Note: the PDK is modified. The flow below ran on IHP SG13G2 with a modified .lib file, in which the cells' delays, pin capacitances and power were randomly rescaled. The results are therefore not those of the original IHP SG13G2. The other PDK files (.lef, .gds, wire RC) are unchanged.

===== src/rtl/sntc_ldpc_dec_ctrl_if.sv =====
// sntc_ldpc_dec_ctrl_if: frame-request and result handshakes between host logic and the decode controller
interface sntc_ldpc_dec_ctrl_if #(parameter int CYC_W = 16);
  logic             frm_valid;
  logic             frm_ready;
  logic             res_valid;
  logic             res_ready;
  logic [1:0]       res_status;
  logic [CYC_W-1:0] res_cycles;
  modport master (output frm_valid, res_ready, input frm_ready, res_valid, res_status, res_cycles);
  modport slave  (input frm_valid, res_ready, output frm_ready, res_valid, res_status, res_cycles);
endinterface


===== src/rtl/sntc_ldpc_dec_ctrl.sv =====
// sntc_ldpc_dec_ctrl: per-codeword sequencer for the LDPC decoder with watchdog and pass/fail statistics
module sntc_ldpc_dec_ctrl #(
  parameter int CYC_W    = 16,
  parameter int CNT_W    = 16,
  parameter int MASK_CYC = 2
) (
  input  logic                 clk,
  input  logic                 clr,
  sntc_ldpc_dec_ctrl_if.slave  bus,
  output logic                 q_load,
  output logic                 start_dec,
  input  logic                 converged_loops_ended,
  input  logic                 converged_pass_fail,
  input  logic                 syn_valid_cword_dec,
  input  logic                 abort,
  input  logic [CYC_W-1:0]     timeout_cfg,
  output logic                 dec_busy,
  input  logic                 cnt_clr,
  output logic [CNT_W-1:0]     pass_cnt,
  output logic [CNT_W-1:0]     fail_cnt
);
  typedef enum logic [2:0] {IDLE, LOAD, START, RUN, DONE} state_t;
  localparam logic [CYC_W-1:0] MASK = CYC_W'(MASK_CYC);
  state_t           st, nxt;
  logic [CYC_W-1:0] cyc, cyc_p1, cyc_sat, res_cycles_q;
  logic [1:0]       res_status_q, term_st;
  logic             term, live;
  assign cyc_p1  = cyc + CYC_W'(1);
  assign cyc_sat = &cyc ? cyc : cyc_p1;
  assign live    = cyc >= MASK;
  // termination decision for the current RUN cycle; stale decoder status is ignored until the mask expires
  always_comb begin
    term    = abort | (live & (converged_loops_ended | syn_valid_cword_dec)) |
              (timeout_cfg != '0 && cyc_p1 == timeout_cfg);
    term_st = abort ? 2'b11 :
              (live & converged_loops_ended) ? {1'b0, ~converged_pass_fail} :
              (live & syn_valid_cword_dec) ? 2'b00 : 2'b10;
  end
  // state register
  always_ff @(posedge clk)
    st <= clr ? IDLE : nxt;
  // next-state logic
  always_comb begin
    nxt = st == IDLE  ? (bus.frm_valid ? LOAD : IDLE) :
          st == LOAD  ? START :
          st == START ? RUN :
          st == RUN   ? (term ? DONE : RUN) :
          (bus.res_ready ? IDLE : DONE);
  end
  // state-decoded outputs
  always_comb begin
    bus.frm_ready = st == IDLE;
    q_load        = st == LOAD;
    start_dec     = st == START;
    bus.res_valid = st == DONE;
    dec_busy      = st == LOAD || st == START || st == RUN;
  end
  // run-cycle counter and result capture on termination
  always_ff @(posedge clk) begin
    if (clr) begin
      cyc          <= '0;
      res_status_q <= '0;
      res_cycles_q <= '0;
    end else begin
      cyc <= st == START ? '0 : st == RUN ? cyc_sat : cyc;
      if (st == RUN && term) begin
        res_status_q <= term_st;
        res_cycles_q <= cyc_sat;
      end
    end
  end
  assign bus.res_status = res_status_q;
  assign bus.res_cycles = res_cycles_q;
  // saturating statistics; a clear wins over a coincident increment, aborts are not counted
  always_ff @(posedge clk) begin
    if (clr || cnt_clr) begin
      pass_cnt <= '0;
      fail_cnt <= '0;
    end else if (st == RUN && term) begin
      if (term_st == 2'b00 && !(&pass_cnt)) pass_cnt <= pass_cnt + CNT_W'(1);
      if ((term_st == 2'b01 || term_st == 2'b10) && !(&fail_cnt)) fail_cnt <= fail_cnt + CNT_W'(1);
    end
  end
endmodule


===== src/flat_wrapper.sv =====
// flat-port wrapper written by rule: the top's interface ports become plain ports
module sntc_ldpc_dec_ctrl_flat 
#(
  parameter int CYC_W    = 16,
  parameter int CNT_W    = 16,
  parameter int MASK_CYC = 2
)
  (clk, clr, q_load, start_dec, converged_loops_ended, converged_pass_fail, syn_valid_cword_dec, abort, timeout_cfg, dec_busy, cnt_clr, pass_cnt, fail_cnt, bus_frm_valid, bus_res_ready, bus_frm_ready, bus_res_valid, bus_res_status, bus_res_cycles);
  sntc_ldpc_dec_ctrl_if #(.CYC_W(CYC_W)) bus_i ();
  input  logic clk;
  input  logic clr;
  output logic q_load;
  output logic start_dec;
  input  logic converged_loops_ended;
  input  logic converged_pass_fail;
  input  logic syn_valid_cword_dec;
  input  logic abort;
  input  logic [CYC_W-1:0] timeout_cfg;
  output logic dec_busy;
  input  logic cnt_clr;
  output logic [CNT_W-1:0] pass_cnt;
  output logic [CNT_W-1:0] fail_cnt;
  input wire logic [$bits(bus_i.frm_valid)-1:0] bus_frm_valid;
  input wire logic [$bits(bus_i.res_ready)-1:0] bus_res_ready;
  output wire logic [$bits(bus_i.frm_ready)-1:0] bus_frm_ready;
  output wire logic [$bits(bus_i.res_valid)-1:0] bus_res_valid;
  output wire logic [$bits(bus_i.res_status)-1:0] bus_res_status;
  output wire logic [$bits(bus_i.res_cycles)-1:0] bus_res_cycles;
  assign bus_i.frm_valid = bus_frm_valid;
  assign bus_i.res_ready = bus_res_ready;
  assign bus_frm_ready = bus_i.frm_ready;
  assign bus_res_valid = bus_i.res_valid;
  assign bus_res_status = bus_i.res_status;
  assign bus_res_cycles = bus_i.res_cycles;
  sntc_ldpc_dec_ctrl #(.CYC_W(CYC_W), .CNT_W(CNT_W), .MASK_CYC(MASK_CYC)) u_core (.clk(clk), .clr(clr), .bus(bus_i), .q_load(q_load), .start_dec(start_dec), .converged_loops_ended(converged_loops_ended), .converged_pass_fail(converged_pass_fail), .syn_valid_cword_dec(syn_valid_cword_dec), .abort(abort), .timeout_cfg(timeout_cfg), .dec_busy(dec_busy), .cnt_clr(cnt_clr), .pass_cnt(pass_cnt), .fail_cnt(fail_cnt));
endmodule

===== config.mk =====
export PLATFORM = ihp-sg13g2
export DESIGN_NAME = sntc_ldpc_dec_ctrl_flat
export DESIGN_NICKNAME = d
export VERILOG_FILES = /design/src/rtl/sntc_ldpc_dec_ctrl_if.sv /design/src/rtl/sntc_ldpc_dec_ctrl.sv /design/src/flat_wrapper.sv
export SDC_FILE = /design/constraint.sdc
export NUM_CORES = 1
export LEC_CHECK = 0
export ABC_AREA = 1
export BUFFER_PORTS_ARGS = -buffer_cell sg13g2_buf_2
export CAP_MARGIN = 0
export CELL_PAD_IN_SITES_DETAIL_PLACEMENT = 0
export CELL_PAD_IN_SITES_GLOBAL_PLACEMENT = 1
export CORE_ASPECT_RATIO = 1.5
export CORE_MARGIN = 20
export CORE_UTILIZATION = 47
export CTS_CLUSTER_SIZE = 4
export DETAILED_ROUTE_END_ITERATION = 12
export HOLD_SLACK_MARGIN = 0.03
export LIB_FILES = /design/modified/sg13g2_stdcell_typ_1p20V_25C.lib
export PLACE_DENSITY = 0.89
export RECOVER_POWER = 50
export SETUP_SLACK_MARGIN = 0.2
export SLEW_MARGIN = 5
export SYNTH_ARGS = -nofsm -noshare
export SYNTH_HDL_FRONTEND = slang
export SYNTH_SLANG_ARGS = --single-unit

===== constraint.sdc =====
create_clock -name clk -period 2.14 [get_ports clk]
set_input_delay 0.107 -clock clk [delete_from_list [all_inputs] [get_ports clk]]
set_output_delay 0.107 -clock clk [all_outputs]
set_load 0.02 [all_outputs]

===== ihp-sg13g2_excerpts/config.mk =====
# Some lines of ihp-sg13g2/config.mk
# A value set with ?= is a default, which the design's own settings replace.
export DONT_USE_CELLS += \
sg13g2_lgcp_1 \
sg13g2_sighold \
sg13g2_slgcp_1 \
sg13g2_dfrbp_2
export IO_PLACER_V ?= Metal2
export IO_PLACER_H ?= Metal3
export MIN_ROUTING_LAYER    ?= Metal2
export MAX_ROUTING_LAYER    ?= Metal5

===== ihp-sg13g2_excerpts/tech.lef =====
# Some lines of ihp-sg13g2/lef/sg13g2_tech.lef
LAYER Metal2
  TYPE ROUTING ;
  DIRECTION VERTICAL ;
  PITCH 0.48 ;
  WIDTH 0.20 ;
END Metal2
LAYER Metal3
  TYPE ROUTING ;
  DIRECTION HORIZONTAL ;
  PITCH 0.42 ;
  WIDTH 0.20 ;
END Metal3
LAYER Metal4
  TYPE ROUTING ;
  DIRECTION VERTICAL ;
  PITCH 0.48 ;
  WIDTH 0.20 ;
END Metal4
LAYER Metal5
  TYPE ROUTING ;
  DIRECTION HORIZONTAL ;
  PITCH 0.42 ;
  WIDTH 0.20 ;
END Metal5
# Some lines of ihp-sg13g2/lef/sg13g2_stdcell.lef
SITE CoreSite
  CLASS CORE ;
  SIZE 0.48 BY 3.78 ;
END CoreSite

===== ihp-sg13g2_excerpts/setRC.tcl =====
# Some lines of ihp-sg13g2/setRC.tcl
# kohm/um and pF/um, for estimates until the routed wires are extracted.
set_layer_rc -layer Metal2 -resistance 2.53519E-03 -capacitance 1.69121E-04
set_layer_rc -layer Metal3 -resistance 1.54329E-03 -capacitance 1.82832E-04
set_layer_rc -layer Metal4 -resistance 6.31424E-04 -capacitance 1.66454E-04
set_layer_rc -layer Metal5 -resistance 6.84051E-04 -capacitance 8.57431E-05
set_wire_rc -signal -resistance 2.07259E-03 -capacitance 1.73072E-04
set_wire_rc -clock -resistance 2.48603E-03 -capacitance 1.44812E-04

===== ihp-sg13g2_excerpts/modified/cells.lib =====
/* modified .lib: these are not the original PDK's values */
/* An excerpt, not the whole library; the values are the modified ones that the flow read. Cells:
   for some kinds of gate, the type with the most instances after synthesis (run 1). Some cells of
   the worst setup path after layout (run 1) are included. Some of that path's arcs have their delay
   table, with only the index points near the path's slews and loads. The other tables are samples,
   cut to their first index points. Everything else is left out. */
/* /design/modified/sg13g2_stdcell_typ_1p20V_25C.lib (modified) */
library (sg13g2_stdcell_typ_1p20V_25C) {
  delay_model : table_lookup;
  capacitive_load_unit (1,pf);
  leakage_power_unit : "1pW";
  time_unit : "1ns";
  voltage_unit : "1V";
  nom_voltage : 1.2;
  power_lut_template (POWER_7x7ds1) {
    variable_1 : input_transition_time;
    variable_2 : total_output_net_capacitance;
  }
  lu_table_template (TIMING_DELAY_7x7ds1) {
    variable_1 : input_net_transition;
    variable_2 : total_output_net_capacitance;
  }
  power_lut_template (passive_POWER_7x1ds1) {
    variable_1 : input_transition_time;
  }
  cell (sg13g2_a21oi_1) {
    area : 9.072;
    cell_leakage_power : 130.504;
    pin (Y) {
      direction : "output";
      function : "!((A1*A2)+B1)";
      timing () {
        related_pin : "A1";
        timing_sense : negative_unate;
        timing_type : combinational;
        cell_rise (TIMING_DELAY_7x7ds1) {
          index_1 ("0.0186, 0.0966");
          index_2 ("0.001, 0.0234, 0.039");
          values ( \
            "0.0483175, 0.184064, 0.276798", \
            "0.0748272, 0.217497, 0.310668" \
          );
        }
      }
    }
    pin (A1) {
      direction : "input";
      capacitance : 0.0022303;
    }
    pin (A2) {
      direction : "input";
      capacitance : 0.00225662;
    }
    pin (B1) {
      direction : "input";
      capacitance : 0.00212993;
    }
  }
  cell (sg13g2_and3_1) {
    area : 12.7008;
    cell_leakage_power : 164.261;
    pin (X) {
      direction : "output";
      function : "(A*B*C)";
      timing () {
        related_pin : "A";
        timing_sense : positive_unate;
        timing_type : combinational;
        cell_rise (TIMING_DELAY_7x7ds1) {
          index_1 ("0.0186, 0.0966, 0.174");
          index_2 ("0.001, 0.0234, 0.039");
          values ( \
            "0.0827084, 0.152267, 0.192713", \
            "0.111964, 0.181993, 0.222703", \
            "0.133261, 0.204702, 0.245433" \
          );
        }
      }
    }
    pin (A) {
      direction : "input";
      capacitance : 0.00276393;
    }
    pin (B) {
      direction : "input";
      capacitance : 0.00274071;
    }
    pin (C) {
      direction : "input";
      capacitance : 0.0027495;
    }
  }
  cell (sg13g2_buf_1) {
    area : 7.2576;
    cell_leakage_power : 184.229;
    pin (X) {
      direction : "output";
      function : "A";
      timing () {
        related_pin : "A";
        timing_sense : positive_unate;
        timing_type : combinational;
        cell_rise (TIMING_DELAY_7x7ds1) {
          index_1 ("0.0186, 0.0966");
          index_2 ("0.0234, 0.039");
          values ( \
            "0.0714953, 0.0985124", \
            "0.0925214, 0.119582" \
          );
        }
      }
    }
    pin (A) {
      direction : "input";
      capacitance : 0.00165227;
    }
  }
  cell (sg13g2_dfrbpq_1) {
    area : 48.9888;
    cell_leakage_power : 581.988;
    pin (Q) {
      direction : "output";
      function : "IQ";
      timing () {
        related_pin : "CLK";
        timing_sense : non_unate;
        timing_type : rising_edge;
        cell_rise (TIMING_DELAY_7x7ds1) {
          index_1 ("0.0186, 0.0966, 0.174");
          index_2 ("0.001, 0.0234");
          values ( \
            "0.090661, 0.128502", \
            "0.112452, 0.150627", \
            "0.12734, 0.165445" \
          );
        }
      }
    }
    pin (CLK) {
      direction : "input";
      capacitance : 0.00199417;
      internal_power () {
        rise_power (passive_POWER_7x1ds1) {
          index_1 ("0.0186, 0.0966");
          values ( \
            "0.0112677, 0.0108737" \
          );
        }
      }
    }
    pin (D) {
      direction : "input";
      capacitance : 0.00102213;
    }
    pin (RESET_B) {
      direction : "input";
      capacitance : 0.0036624;
    }
    ff (IQ,IQN) {
      clear : "RESET_B'";
      clocked_on : "CLK";
      next_state : "D";
    }
  }
  cell (sg13g2_inv_1) {
    area : 5.4432;
    cell_leakage_power : 73.0837;
    pin (Y) {
      direction : "output";
      function : "!(A)";
      timing () {
        related_pin : "A";
        timing_sense : negative_unate;
        timing_type : combinational;
        cell_fall (TIMING_DELAY_7x7ds1) {
          index_1 ("0.0186, 0.0966, 0.174");
          index_2 ("0.001, 0.0234");
          values ( \
            "0.0155094, 0.0562756", \
            "0.0309537, 0.091923", \
            "0.0393173, 0.118478" \
          );
        }
      }
      internal_power () {
        related_pin : "A";
        rise_power (POWER_7x7ds1) {
          index_1 ("0.0186, 0.0966, 0.174");
          index_2 ("0.001, 0.0234");
          values ( \
            "0.00163984, 0.00210873", \
            "0.00163935, 0.00184772", \
            "0.00183751, 0.00178756" \
          );
        }
      }
    }
    pin (A) {
      direction : "input";
      capacitance : 0.00298215;
    }
  }
  cell (sg13g2_nand2_1) {
    area : 7.2576;
    cell_leakage_power : 73.121;
    pin (Y) {
      direction : "output";
      function : "!(A*B)";
      timing () {
        related_pin : "A";
        timing_sense : negative_unate;
        timing_type : combinational;
        cell_rise (TIMING_DELAY_7x7ds1) {
          index_1 ("0.0186, 0.0966, 0.174");
          index_2 ("0.001, 0.0234");
          values ( \
            "0.0143123, 0.054722", \
            "0.0275345, 0.0815932", \
            "0.034133, 0.102884" \
          );
        }
      }
      internal_power () {
        related_pin : "B";
        rise_power (POWER_7x7ds1) {
          index_1 ("0.0186, 0.0966");
          index_2 ("0.001, 0.0234, 0.039");
          values ( \
            "0.00266623, 0.00286789, 0.00283415", \
            "0.00245771, 0.00268182, 0.00268893" \
          );
        }
      }
    }
    pin (A) {
      direction : "input";
      capacitance : 0.00219331;
    }
    pin (B) {
      direction : "input";
      capacitance : 0.00226337;
    }
  }
  cell (sg13g2_nor2_1) {
    area : 7.2576;
    cell_leakage_power : 108.63;
    pin (Y) {
      direction : "output";
      function : "!(A+B)";
      timing () {
        related_pin : "B";
        timing_sense : negative_unate;
        timing_type : combinational;
        cell_rise (TIMING_DELAY_7x7ds1) {
          index_1 ("0.0186, 0.0966, 0.174");
          index_2 ("0.001, 0.0234");
          values ( \
            "0.0294183, 0.139344", \
            "0.0484042, 0.168646", \
            "0.0586596, 0.196253" \
          );
        }
      }
    }
    pin (A) {
      direction : "input";
      capacitance : 0.00249336;
    }
    pin (B) {
      direction : "input";
      capacitance : 0.00239363;
    }
  }
  cell (sg13g2_o21ai_1) {
    area : 9.072;
    cell_leakage_power : 131.706;
    pin (Y) {
      direction : "output";
      function : "!((A1+A2)*B1)";
      timing () {
        related_pin : "A1";
        timing_sense : negative_unate;
        timing_type : combinational;
        cell_rise (TIMING_DELAY_7x7ds1) {
          index_1 ("0.0186, 0.0966");
          index_2 ("0.001, 0.0234, 0.039");
          values ( \
            "0.0407733, 0.136412, 0.2019", \
            "0.0581625, 0.15618, 0.22184" \
          );
        }
      }
    }
    pin (A1) {
      direction : "input";
      capacitance : 0.00286582;
    }
    pin (A2) {
      direction : "input";
      capacitance : 0.00283951;
    }
    pin (B1) {
      direction : "input";
      capacitance : 0.00272819;
    }
  }
  cell (sg13g2_tiehi) {
    area : 7.2576;
    cell_leakage_power : 62.1307;
    pin (L_HI) {
      direction : "output";
      function : "1";
    }
  }
  cell (sg13g2_xor2_1) {
    area : 14.5152;
    cell_leakage_power : 328.974;
    pin (X) {
      direction : "output";
      function : "(A^B)";
      timing () {
        related_pin : "A";
        timing_sense : non_unate;
        timing_type : combinational;
        cell_rise (TIMING_DELAY_7x7ds1) {
          index_1 ("0.0186, 0.0966, 0.174");
          index_2 ("0.001, 0.0234");
          values ( \
            "0.04933, 0.16016", \
            "0.0733653, 0.187964", \
            "0.088074, 0.211369" \
          );
        }
      }
    }
    pin (A) {
      direction : "input";
      capacitance : 0.00614744;
    }
    pin (B) {
      direction : "input";
      capacitance : 0.0054951;
    }
  }
}

# results with the modified .lib
# ---- Cells and area after synthesis (run 1), for the excerpt's cell types
# lib_cell n total_area_um2
set synth_cells_by_type {}
lappend synth_cells_by_type {nand2_1 149 1081.4}
lappend synth_cells_by_type {inv_1 106 577.0}
lappend synth_cells_by_type {dfrbpq_1 69 3380.2}
lappend synth_cells_by_type {nor2_1 63 457.2}
lappend synth_cells_by_type {o21ai_1 38 344.7}
lappend synth_cells_by_type {a21oi_1 17 154.2}
lappend synth_cells_by_type {buf_1 16 116.1}
lappend synth_cells_by_type {xor2_1 5 72.6}
lappend synth_cells_by_type {and3_1 1 12.7}
lappend synth_cells_by_type {tiehi 1 7.3}
lappend synth_cells_by_type {{types not in the excerpt (18)} 174 1925.1}
lappend synth_cells_by_type {{all cells} 639 8128.5}

# ---- Cell delays on the worst setup path of the routed design (run 1)
# Extracted parasitics: loads include the wires, and delays are computed at the effective capacitance, not at the whole load.
dict set report layout_path_start {
  kind {register to register}
  launch_clock_arrival_ns 0.1438
}
# lib_cell arc edge_in_out input_wire_delay_ns input_transition_ns fanout load_cap_pF cell_delay_ns t_out_ns
set layout_arcs {}
lappend layout_arcs {dfrbpq_1 {CLK to Q} {rise to rise} 0.0000 0.0133 5 0.0231 0.1263 0.2702}
lappend layout_arcs {nand3_1 {A to Y} {rise to fall} 0.0003 0.0581 5 0.0206 0.1139 0.3844}
lappend layout_arcs {nor3_1 {C to Y} {fall to rise} 0.0003 0.1194 2 0.0069 0.1159 0.5006}
lappend layout_arcs {nand4_1 {A to Y} {rise to fall} 0.0000 0.1097 3 0.0120 0.1128 0.6134}
lappend layout_arcs {nor2_1 {B to Y} {fall to rise} 0.0002 0.1062 3 0.0104 0.1010 0.7146}
lappend layout_arcs {nand4_1 {A to Y} {rise to fall} 0.0000 0.0954 4 0.0133 0.1165 0.8311}
lappend layout_arcs {nand2_1 {A to Y} {fall to rise} 0.0001 0.1130 1 0.0046 0.0382 0.8694}
lappend layout_arcs {nand2_1 {B to Y} {rise to fall} 0.0000 0.0292 3 0.0110 0.0507 0.9202}
lappend layout_arcs {nand2_1 {A to Y} {fall to rise} 0.0001 0.0459 1 0.0028 0.0226 0.9428}
lappend layout_arcs {nand2_1 {A to Y} {rise to fall} 0.0000 0.0169 1 0.0040 0.0264 0.9693}
lappend layout_arcs {nor2_1 {B to Y} {fall to rise} 0.0000 0.0211 1 0.0046 0.0480 1.0173}
lappend layout_arcs {nand3_1 {B to Y} {rise to fall} 0.0000 0.0458 1 0.0048 0.0538 1.0712}
lappend layout_arcs {o21ai_1 {A1 to Y} {fall to rise} 0.0000 0.0404 2 0.0089 0.0796 1.1508}
lappend layout_arcs {buf_1 {A to X} {rise to rise} 0.0001 0.0734 8 0.0248 0.0884 1.2394}
lappend layout_arcs {buf_1 {A to X} {rise to rise} 0.0005 0.0667 8 0.0278 0.0919 1.3318}
lappend layout_arcs {buf_1 {A to X} {rise to rise} 0.0005 0.0741 7 0.0262 0.0912 1.4234}
lappend layout_arcs {nand3b_1 {B to Y} {rise to fall} 0.0004 0.0701 2 0.0078 0.0727 1.4965}
lappend layout_arcs {nand2_1 {A to Y} {fall to rise} 0.0001 0.0575 1 0.0034 0.0260 1.5226}
lappend layout_arcs {inv_1 {A to Y} {rise to fall} 0.0000 0.0198 1 0.0027 0.0189 1.5415}
lappend layout_arcs {nor2_1 {B to Y} {fall to rise} 0.0000 0.0118 1 0.0036 0.0404 1.5820}
dict set report layout_path_end {
  arrival_time_ns 1.5820
  required_time_ns 2.2147
  path_slack_ns 0.6327
}

# results with the modified .lib
==> results of run 1 <==
-- worst min path at each step --
| stage | startpoint | end | slack (ps) | depth (start not counted) |
|---|---|---|---|---|
| floorplan | cnt_clr | u_core.pass_cnt[1] | 200 | 3 |
| global placement | u_core.bus.res_cycles[4] | u_core.bus.res_cycles[4] | 200 | 3 |
| detailed placement | u_core.bus.res_cycles[6] | u_core.bus.res_cycles[6] | 200 | 3 |
| CTS | clr | u_core.bus.res_cycles[1] | 60 | 2 |
| global route | clr | u_core.bus.res_cycles[4] | 70 | 2 |
| finish | clr | u_core.bus.res_cycles[1] | 70 | 2 |
-- placed cells by master (no fill, tap or decap), drive strengths merged --
master and count:
nor4 6, nor3 4, tiehi 69, xor2 5, nand4 19, nand3b 20
nand3 26, nand2b 64, dfrbpq 69, nand2 151, xnor2 1, a21o 1
o21ai 38, buf 145, inv 108, a21oi 17, and3 1, nor2 70
nor2b 8
-- sequential cells by signal (all words and copies together) (netlist names) --
register,flops
u_core.bus.res_cycles,16
u_core.bus.res_status,2
u_core.st,3
u_core.cyc,16
u_core.fail_cnt,16
u_core.pass_cnt,16
-- power by group through the flow --
stage	combinational [W]	sequential, W	clock, W
after CTS	0.000144	0.00180	0.00176
after global placement	0.000141	0.00181	0
after floorplan	0.000104	0.00181	0
after global routing	0.000161	0.00180	0.00181
final	0.000143	0.00180	0.00173
after detailed placement	0.000143	0.00181	0
-- logic make-up after synthesis --
family | Yosys count | share of synthesized area [%]
flip-flops | 69 | 41.6
XOR/XNOR | 6 | 1.07
AO/OA/AOI/OAI | 56 | 6.29
other | 1 | 0.0893
buffers and inverters | 138 | 12.3
AND/OR/NAND/NOR | 369 | 38.7
-- per-stage QoR --
stage | cell area [µm²] | cells | util, % | total power [W]
after floorplan | 8620 | 707 | - | 0.00191
after global placement | 9210 | 794 | 55.5 | 0.00195
after detailed placement | 9210 | 794 | 55.5 | 0.00195
after CTS | 10100 | 822 | 60.6 | 0.00370
after global routing | 9940 | 822 | 59.9 | 0.00377
final | 9940 | 822 | 59.9 | 0.00368
-- critical path, stage by stage (launching register included) --
cell and delay, ps:
sg13g2_dfrbpq_1 130, sg13g2_nand3_1 110, sg13g2_nor3_1 120, sg13g2_nand4_1 110, sg13g2_nor2_1 100, sg13g2_nand4_1 120
sg13g2_nand2_1 40, sg13g2_nand2_1 50, sg13g2_nand2_1 20, sg13g2_nand2_1 30, sg13g2_nor2_1 50, sg13g2_nand3_1 50
sg13g2_o21ai_1 80, sg13g2_buf_1 90, sg13g2_buf_1 90, sg13g2_buf_1 90, sg13g2_nand3b_1 70, sg13g2_nand2_1 30
sg13g2_inv_1 20, sg13g2_nor2_1 40
-- cell type report --
class	instances	area, µm²	share of cell area, %
clock buffers	28	849	8.54
inverters	108	591	5.95
multi-input cells	431	3720	37.5
flip-flops and latches	69	3380	34.0
tie cells	69	501	5.04
repair buffers	117	893	8.98
-- metal layers --
| layer | vias up | routed length, µm |
|---|---|---|
| Metal1 | 2310 | - |
| Metal2 | 1751 | 9400 |
| Metal3 | 109 | 5800 |
| Metal4 | 0 | 628 |
| Metal5 | - | 0 |
==> run summary, run 1 <==
The number of global-route vias before repair is 4122. The first detailed-routing pass ran for 4 iterations. From bottom edge to top edge, the die measures 201 µm.

Buffers inserted to repair hold after CTS numbered 0. The die boundary width was 147 µm. The cell type with the largest total area after synthesis was sg13g2_dfrbpq_1. For the pin with the worst max-slew slack, the measured transition is 157 ps. STA classifies the critical path startpoint as a flop. The number of antenna violations at the first check in global routing is 0, and the number of nets in the finished design is 838. For the worst setup slack after layout, the log shows 633 ps.

In the global route stage, Metal4 resource usage came out at 0.175%. The area of the core came out at 16600 µm². The filler cell count in the final layout came out at 1016. In this run the worst hold path is classified as in2reg.

The worst setup path is captured at a flop. The power per cell area came out at 370 nW/µm². The Yosys warning count is 1. The synthesized design contains 69 register bits. The largest voltage drop on the vdd net is 0.0149 V. Summed over all nets, the half-perimeter wirelength after detailed placement is 13000 µm.

Hold timing on the final database bottoms out at a slack of 70.5 ps. Summing every instance area after synthesis gives 8130 µm². The portion of total power attributed to combinational logic was 3.9%. The placement row count was 41; the Metal2 routing resource usage after global routing was 21.7%. The overall die area was 29600 µm².

The tools report the clock insertion delay at the later pin of the skew report as 150 ps. For this floorplan the total number of well-tap instances is 0. Counting cells, the worst reg-to-reg path comes to 19. Of the total power, the clock network draws 47.2%. The total of cells resized after clock tree synthesis was 0.

The share of synthesized area in the top cell type comes to 41.6%. The run gives 0 as the leftover overflow at the end of global routing. Global routing consumed, on the Metal3 layer, 9.79% of the routing resources. The per-cell routed wire length is 19.3 µm, and the internal power is 0.00322 W. Number of max-slew violations in the final report: 0.

Along the worst path, the maximum fanout reaches 8. The iteration-0 DRC count of the detailed router came out at 210. For the aggregate global-route resource usage, the log shows 7.52%. The global-route wire length before repair came out at 25000 µm.

The most critical setup path has its startpoint at u_core.cyc[0]. The tools report the number of design rule violations left after detail routing as 0. For the max-fanout violation count, the log shows 1. For the count of pins on the block boundary, the log shows 80. The flow ran to the end, but the final reports show violations. The starting density of the core is 49.0%, and the time the worst path needs with I/O delays and setup is 1510 ps. After synthesis, the cell types taking the most area are sg13g2_dfrbpq_1, sg13g2_nand2_1, sg13g2_inv_1, sg13g2_nand2b_1, sg13g2_nor2_1.

The net switching component of the power was 0.000455 W; the synthesized area per cell was 12.7 µm². The maximum clock frequency came out at 0.663 GHz. The most critical setup path has its endpoint at u_core.pass_cnt[6].

The clock passes through at most 2 buffers. The count of buffers added on input and output ports is 79. Ranked by instance count, the synthesized netlist is headed by sg13g2_nand2_1, sg13g2_inv_1, sg13g2_dfrbpq_1. The detailed router placed 4170 vias in this run.

CTS built an H-tree with a depth of 4. The post-placement setup slack came out at 688 ps. The clock-pin transition on the worst setup and hold timing paths is 10 ps. Post-CTS timing repair inserted 0 buffers for setup. The type of the worst setup path was reg2reg. TritonCTS built the clock tree.

The root buffer cell chosen for the clock tree is sg13g2_buf_8. The number of maximum-capacitance constraint violations was 0. The run gives 630 ps as the worst reg-to-reg setup slack.

In this run the most used layer during global routing was Metal2. The clock drives 69 sinks. Most instantiated library cell after synthesis: sg13g2_nand2_1. For this run, the leading register cell type out of synthesis is sg13g2_dfrbpq_1. Dividing the final minimum period by the clock period gives 70.4%. Summing the sequential cell areas from Yosys gives 41.6% of the chip area. The CTS buffer count came out at 17.

The final number of hold-violating endpoints is 0. Data on the critical path arrives at its endpoint at 1580 ps. The analysis attributes to cell leakage a power of 502 nW. On the final layout, the worst clock skew is 7.41 ps. Setup repair after global routing left no endpoint under its margin.

The repair_antennas step left the layout with diodes totalling 0. Synthesis produced 639 cells. The pin count of the biggest net entering global routing is 17, and the setup-violating endpoint count in the final report is 0.

The checks that failed: fanout limit. In the final timing run, aggregate negative setup slack is 0 ps. The switching power as a share of total power is 12.4%. Using the TritonRoute via totals, the vias-per-cell ratio works out to 5.07. Measured against its own limit, the worst slew margin works out to 93.7%.

Routability-driven placement finished with a final weighted congestion of 0.520. The startpoint of the worst-slack reg-to-reg timing path was u_core.cyc[0]. Sequential cells account for 49.0% of the total power.

In this run the critical register-to-register path is captured at u_core.pass_cnt[6]. The remaining antenna violation count was 0. The endpoint required time on the critical path was 2210 ps. Cells with a size suffix above 1 make up 8.39% of the layout.

Relative to the synthesized area, the layout overhead comes to 22.3%. The wire length after detailed routing is 15800 µm. The tools report the number of library cell types mapped by synthesis as 28.
No activity file was read; power rests on OpenSTA's default activity.
==> run 2: changes to the inputs <==
ABC_AREA = 0   (was 1)
CORE_UTILIZATION = 45   (was 47)
PLACE_DENSITY = 0.83   (was 0.89)
clock period = 1.52 ns   (was 2.14 ns; I/O delays follow)
# results with the modified .lib
==> run 2 against run 1 <==
Worst hold slack lost 4.3 ps. Largest power group unchanged. The flow still finishes with violations (fanout limit). Final area grew 3.8%. Synthesized area grew 1.3%.
==> run summary, run 2 <==
The flow ran to the end, but the final reports show violations. The final reports fail on fanout limit. The number of nets in the finished design is 763 (-8.9%), and the sequential cell area is 3380 µm² (+0.11%). The share of layout cells above drive strength 1 is 10.8% (+2.4 points), and the Yosys warning count is 1 (unchanged).

The buffer type at the clock tree root was sg13g2_buf_8. The tightest slew margin relative to the limit is 90.0% (-3.8 points). For the number of diodes added for antenna fixing, the log shows 0 (unchanged). Number of global-route vias before repair: 4219 (+2.4%). The startpoint of the worst-slack reg-to-reg timing path is u_core.cyc[3]. Final design utilization: 57.8% (-2.2 points). The tools report the pin count of the biggest net entering global routing as 17 (unchanged). Buffer depth of the longest clock path: 2 (unchanged). The number of antenna violations at the first check in global routing came out at 0 (unchanged). The top cell types in the final layout, fill and taps aside, are sg13g2_buf_1, sg13g2_tiehi, sg13g2_nor2_1. The per-cell routed wire length came out at 24.9 µm (+29%).

Setup repair after global routing could not meet its margin everywhere. Most common library cell in the layout ignoring fill and taps: sg13g2_buf_1. The filler cell count in the final layout was 1027 (+1.1%).

The worst reg-to-reg setup slack came out at 150 ps (-480 ps). The logs give 41.0% (-0.55 points) for the post-synthesis sequential area ratio and 0 (unchanged) for the setup-violating endpoint count in the final report. The ratio of final minimum period to clock period is 90.1% (+20 points). The iteration-0 DRC count of the detailed router was 356 (+70%); the synthesized area per cell was 14.9 µm² (+17%). The iteration count of the initial detailed-routing pass is 5 (+1), and the number of library cell types mapped by synthesis is 33 (+18%). The final weighted congestion in routability-driven placement came out at 0.511 (-1.7%). The area overhead of the layout relative to synthesis works out to 25.3%. The area of the core came out at 17900 µm² (+7.7%). The tools report the CTS buffer count as 17 (unchanged). By area the synthesized netlist is led by sg13g2_dfrbpq_1, sg13g2_nor2_1, sg13g2_a221oi_1, sg13g2_xnor2_1, sg13g2_buf_1. STA classifies the critical path endpoint as a flop. The startpoint identified for the worst hold timing path is bus_res_ready.

Worst clock skew on the final layout: 5.13 ps (-2.28 ps). The commonest cells after synthesis are sg13g2_dfrbpq_1, sg13g2_nor2_1, sg13g2_buf_1. The run gives 0 (unchanged) as the remaining antenna violation count. Aggregate global-route resource usage: 8.10% (+0.58 points). The endpoint required time on the critical path was 1600 ps (-610 ps); the cell depth of the worst hold path was 3 (+1). The worst hold-check path type is in2reg. For hold timing, the worst endpoint is u_core.st[2]. The logs give 0 (unchanged) for the number of maximum-capacitance constraint violations and 0 (unchanged) for the leftover overflow at the end of global routing.

For the sum of Metal4 wire segment lengths after detailed routing, the log shows 1130 µm (+81%). The logs give 4414 (+5.9%) for the number of vias after detailed routing and 1 (unchanged) for the max-fanout violation count. Amount of wire on Metal3 after detailed routing: 7200 µm (+24%). The run gives 4120 µm² (+11%) as the area taken by multi-input logic gates. The wire length after detailed routing is 18600 µm (+17%), and the count of state elements after synthesis is 69 (unchanged).

The Metal2 routed wirelength after detailed routing was 10300 µm (+9.1%); the final number of hold-violating endpoints was 0 (unchanged). The largest voltage drop on the vdd net is 0.00512 V (-66%), and the post-detailed-placement half-perimeter wirelength is 14500 µm (+11%). The leakage power total is 590 nW (+18%), and the clock insertion delay at the later pin of the skew report is 150 ps (about the same). The type of the worst setup path was reg2reg. The mapped cell area is 8240 µm² (+1.3%).

The tools report the worst reg2reg path endpoint as u_core.fail_cnt[3]. The number of max-slew violations in the final report is 0 (unchanged). For the Metal4 demand-to-capacity share in global routing, the log shows 0.250% (+0.075 points).

For the Metal3 capacity usage during global routing, the log shows 11.2% (+1.4 points). Cell type with the largest total area after synthesis: sg13g2_dfrbpq_1. The layer with the highest usage after global routing is Metal2. Overall die area: 31000 µm² (+4.5%).

The most instantiated library cell after synthesis was sg13g2_dfrbpq_1. The arrival time at the worst endpoint was 1450 ps (-130 ps); the vertical extent of the die was 206 µm (+2.3%). TritonCTS built the clock tree. The logs give 553 (-13%) for the synthesized instance count and 0 (unchanged) for the hold buffer count at CTS. The tools report the starting density of the core as 46.1% (-2.9 points). The maximum clock frequency came out at 0.730 GHz (+10%). For the TritonCTS sink count, the log shows 69 (unchanged).

The worst setup path is launched from a flop. The Metal2 routing resource usage after global routing was 22.2% (+0.44 points); the placement row count was 43 (+4.9%). Area share of the leading cell type in the synthesized netlist: 41.0% (-0.55 points). The count of pins on the block boundary is 80 (unchanged), and the time the worst path needs with I/O delays and setup is 1370 ps (-137 ps). The die boundary width works out to 150 µm (+2.1%). The depth of the worst register-to-register path is 10 (-9), and the clock-pin transition on the worst setup and hold timing paths is 10 ps (about the same).

The critical-path maximum fanout works out to 5 (-3). The number of levels the H-tree was split into was 4 (unchanged). The most critical setup path has its startpoint at u_core.cyc[3]. The most used flip-flop cell after synthesis was sg13g2_dfrbpq_1. The number of buffers added on ports was 79 (unchanged); the slew at the pin closest to its max-slew limit was 252 ps (+94.8 ps). The logs give 66.2 ps (-4.28 ps) for the worst hold slack and 28000 µm (+12%) for the global-route wire length before repair. The total chip power was 0.00573 W (+56%).

The average via count per standard cell is 5.91 (+16%). The tools report the sum of negative setup slack as 0 ps (unchanged). The inserted tap cell count is 0 (unchanged), and the power per cell area is 555 nW/µm² (+50%).

The run gives 0 (unchanged) as the number of design rule violations left after detail routing.
[run 2: cell count changes after synthesis, sizes merged, moves of 16 or more]
cell	previous run	this run
a221oi	0	29
and2	0	19
buf	30	60
inv	108	39
mux2	0	16
nand2	151	22
nand2b	64	12
nor3	4	22
o21ai	38	18
xnor2	1	26
[run 2: worst max-delay path by stage]
| stage | endpoint | slack, ps | cells after the start |
|---|---|---|---|
| 2_1_floorplan | u_core.fail_cnt[3] | 210 | 13 |
| 3_3_place_gp | u_core.fail_cnt[6] | 100 | 9 |
| 5_1_grt | u_core.bus.res_cycles[2] | 60 | 12 |
| 4_1_cts | u_core.fail_cnt[3] | 180 | 9 |
| 3_5_place_dp | u_core.fail_cnt[13] | 60 | 11 |
| 6_report | u_core.fail_cnt[3] | 150 | 10 |
[run 2: cells by family (layout without fill, tap and decap cells)]
| kind of cell | count (synthesis) | in the layout | synth area share [%] |
|---|---|---|---|
| and+or+nand+nor | 250 | 250 | 28.1 |
| other | 1 | 69 | 0.0881 |
| muxes | 16 | 16 | 3.52 |
| DFF | 69 | 69 | 41.0 |
| buffers and inverters | 99 | 225 | 9.65 |
| AOI/OAI and AO/OA | 82 | 82 | 11.2 |
| xor gates and xnor gates | 36 | 36 | 6.34 |
[run 2: what timing repair did]
item	in CTS	in global routing
pin swaps	7	30
setup buffers	9	18
cloned	0	0
setup endpoints to repair	33	41
hold endpoints to repair	0	0
gates resized for setup	13	19
[run 2: critical path, cell delays in order, from the launching register on]
cell	delay (ps)
sg13g2_dfrbpq_2	110
sg13g2_and4_1	190
sg13g2_and2_2	130
sg13g2_buf_1	80
sg13g2_nand2_1	50
sg13g2_mux2_1	150
sg13g2_and4_1	160
sg13g2_a21o_2	130
sg13g2_buf_2	50
sg13g2_and4_1	120
sg13g2_mux2_1	140
[run 2: where the power goes]
group          internal, W  switching (W)
registers          0.00262      0.0000366
logic             0.000297       0.000325
clock network      0.00192       0.000530
[run 2: final cells by class]
| cell class | count | share of cell area, % |
|---|---|---|
| multi-input cells | 384 | 40.0 |
| flip-flops and latches | 69 | 32.8 |
| repair buffers | 158 | 12.1 |
| clock buffers | 28 | 8.23 |
| tie cells | 69 | 4.85 |
| inverters | 39 | 2.06 |
[run 2: routing by layer]
metal   vias up  part of all wire (%)
Metal4        0                   6.1
Metal2     1972                    55
Metal5        -                     0
Metal3      164                    39
Metal1     2278                     -
[run 2: per-stage QoR]
step | instances | instance area [µm²] | worst slack, ps
after floorplan | 621 | 8730 | 205
after global placement | 692 | 9240 | 98.0
after detailed placement | 692 | 9240 | 59.6
after CTS | 729 | 10200 | 177
after global routing | 747 | 10300 | 59.6
final | 747 | 10300 | 150
==> run 3: changes to the inputs <==
REMOVE_ABC_BUFFERS = 1   (was default)
SETUP_SLACK_MARGIN = default   (was 0.2)
# results with the modified .lib
==> run 3 against run 2 <==
The flow still finishes with violations (fanout limit). First-iteration DRC count shrank 6.7%. Die area did not move. Sequential share of layout area is 0.94 points higher. Non-clock buffer count down 26. Flip-flop and latch count stayed put. Clock-buffer cell count stayed put. Largest power group unchanged.
==> run summary, run 3 (synthesis results as in run 2) <==
STA classifies the critical path endpoint as a flop. The count of pins on the block boundary is 80 (unchanged). STA classifies the critical path startpoint as a flop. The pin count of the biggest net entering global routing is 17 (unchanged). The slew at the pin closest to its max-slew limit was 237 ps (-14.9 ps). The setup-violating endpoint count in the final report is 0 (unchanged).

The area of the core is 17900 µm² (unchanged), and the tightest slew margin relative to the limit is 90.5% (+0.59 points). The checks that failed: fanout limit. Instance area after placement: 9220 µm² (-0.20%). Setup repair after global routing left no endpoint under its margin. For the sum of negative setup slack, the log shows 0 ps (unchanged).

The number of diodes added for antenna fixing is 0 (unchanged), and the starting density of the core is 46.1% (unchanged). The tools report the placement row count as 43 (unchanged). For the number of antenna violations at the first check in global routing, the log shows 0 (unchanged). The type of the worst setup path was reg2reg. From synthesis to final layout, the design area changed by 21.7%. The worst reg2reg path endpoint is u_core.fail_cnt[3]. The run finished, with violations left. The tools report the number of levels the H-tree was split into as 4 (unchanged).

For the number of global-route vias before repair, the log shows 4244 (+0.59%). Ratio of final minimum period to clock period: 92.9% (+2.8 points). The path with the worst hold slack has its endpoint at u_core.st[2]. The number of nets in the finished design is 737 (-3.4%), and the critical-path maximum fanout is 8 (+3).

Per-cell routed wire length: 25.0 µm (+0.59%). The post-detailed-placement half-perimeter wirelength came out at 14400 µm (-0.69%). The number of design rule violations left after detail routing was 0 (unchanged).

The clock-pin transition on the worst setup and hold timing paths is 10 ps (about the same), and the power per cell area is 569 nW/µm² (+2.5%). For the Metal2 routed wirelength after detailed routing, the log shows 9890 µm (-3.6%). TritonCTS built the clock tree. The share of layout cells above drive strength 1 was 8.46% (-2.4 points); the endpoint required time on the critical path was 1600 ps (about the same). The worst reg-to-reg setup slack was 110 ps (-40 ps); the number of maximum-capacitance constraint violations was 0 (unchanged). The root buffer cell chosen for the clock tree is sg13g2_buf_8. The depth of the worst register-to-register path was 9 (-1).

The tools report the cell count after placement as 689 (-0.43%). The number of buffers added on ports came out at 79 (unchanged). The cell area after layout is 10000 µm² (-2.9%), and the final number of hold-violating endpoints is 0 (unchanged). The arrival time at the worst endpoint is 1490 ps (+40 ps). The run gives 0.0152 V (+200%) as the largest voltage drop on the vdd net.

The start point of the worst min-delay path is bus_res_ready. The logs give 0 (unchanged) for the remaining antenna violation count and 150 ps (about the same) for the clock insertion delay at the later pin of the skew report. The tools report the TritonCTS sink count as 69 (unchanged).

The sum of Metal4 wire segment lengths after detailed routing is 810 µm (-29%), and the time the worst path needs with I/O delays and setup is 1410 ps (+42.7 ps). The die boundary width came out at 150 µm (unchanged). The average via count per standard cell came out at 5.96 (+0.79%). The run gives 5 (unchanged) as the iteration count of the initial detailed-routing pass. The inserted tap cell count was 0 (unchanged); the aggregate global-route resource usage was 8.24% (+0.14 points). The startpoint identified for the worst register-to-register timing path is u_core.cyc[3].

The wire length after detailed routing was 18000 µm (-2.9%). The max-fanout violation count is 1 (unchanged), and the leftover overflow at the end of global routing is 0 (unchanged). The vertical extent of the die is 206 µm (unchanged). The global-route wire length before repair came out at 28500 µm (+1.8%).

The filler cell count in the final layout was 1046 (+1.9%); the non-filler instance count after layout was 721 (-3.5%). In this run the worst hold path is classified as in2reg. Buffer depth of the longest clock path: 2 (unchanged). The CTS buffer count was 17 (unchanged).

In the layout the commonest cells are sg13g2_buf_1, sg13g2_dfrbpq_1, sg13g2_tiehi. The most common library cell in the layout ignoring fill and taps was sg13g2_buf_1. The iteration-0 DRC count of the detailed router came out at 332 (-6.7%). For the amount of wire on Metal3 after detailed routing, the log shows 7330 µm (+1.9%). The cell depth of the worst hold path is 3 (unchanged), and the number of vias after detailed routing is 4294 (-2.7%).

Final weighted congestion in routability-driven placement: 0.554 (+8.4%). The worst clock skew on the final layout was 1.76 ps (-3.37 ps). Maximum clock frequency: 0.708 GHz (-3.0%).

The leakage power total was 603 nW (+2.3%). The number of max-slew violations in the final report came out at 0 (unchanged). For the overall die area, the log shows 31000 µm² (unchanged).
-- run 3: metrics by stage --
stage / hold WS [ps] / utilization [%] / setup WS [ps] / total power, W
after global placement: 181 / 51.6 / 75.3 / 0.00325
after floorplan: 112 / - / 0.279 / 0.00302
after global routing: 53.0 / 56.1 / 5.65 / 0.00587
after CTS: 47.0 / 56.5 / 52.9 / 0.00572
after detailed placement: 184 / 51.6 / 54.7 / 0.00326
final: 61.5 / 56.1 / 108 / 0.00570
-- run 3: layout make-up --
type / instances / area (µm²) / area share, %
flip-flops and latches: 69 / 3380 / 33.7
inverters: 39 / 212 / 2.12
clock buffers: 28 / 849 / 8.47
tie cells: 69 / 501 / 5.00
multi-input cells: 384 / 4060 / 40.5
repair buffers: 132 / 1020 / 10.2
-- run 3: report_power, final --
| part | total [W] | internal, W | switching [W] |
|---|---|---|---|
| clock network | 0.00245 | 0.00192 | 0.000531 |
| logic | 0.000586 | 0.000275 | 0.000310 |
| registers | 0.00266 | 0.00262 | 0.0000471 |
-- run 3: worst max path at each step --
stage | startpoint | depth (start not counted) | end
5_1_grt | u_core.cyc[3] | 9 | u_core.fail_cnt[3]
4_1_cts | u_core.cyc[3] | 9 | u_core.fail_cnt[3]
6_report | u_core.cyc[3] | 9 | u_core.fail_cnt[3]
3_3_place_gp | u_core.cyc[3] | 9 | u_core.bus.res_cycles[11]
2_1_floorplan | u_core.cyc[0] | 8 | u_core.fail_cnt[3]
3_5_place_dp | u_core.cyc[3] | 9 | u_core.bus.res_cycles[11]
-- run 3: what timing repair did --
action	in CTS	in global routing
endpoints found under the hold margin	1	0
setup endpoints to repair	0	22
setup buffers	0	3
gates resized for setup	0	3
hold buffers	1	0
-- run 3: layer usage --
layer	track usage [%]	share of wire, %	vias to the layer above
Metal4	0.235	4.5	2
Metal1	-	-	2227
Metal3	11.7	41	126
Metal5	0	0.066	-
Metal2	22.1	55	1939
-- run 3: worst max-delay path, cell delays in order, from the launching register on --
cell             delay, ps
sg13g2_dfrbpq_1        130
sg13g2_and4_2          220
sg13g2_nand4_1         100
sg13g2_nor3_2          100
sg13g2_xnor2_1         110
sg13g2_and4_1          180
sg13g2_a21o_1          140
sg13g2_buf_2            80
sg13g2_and4_1          150
sg13g2_mux2_1          140
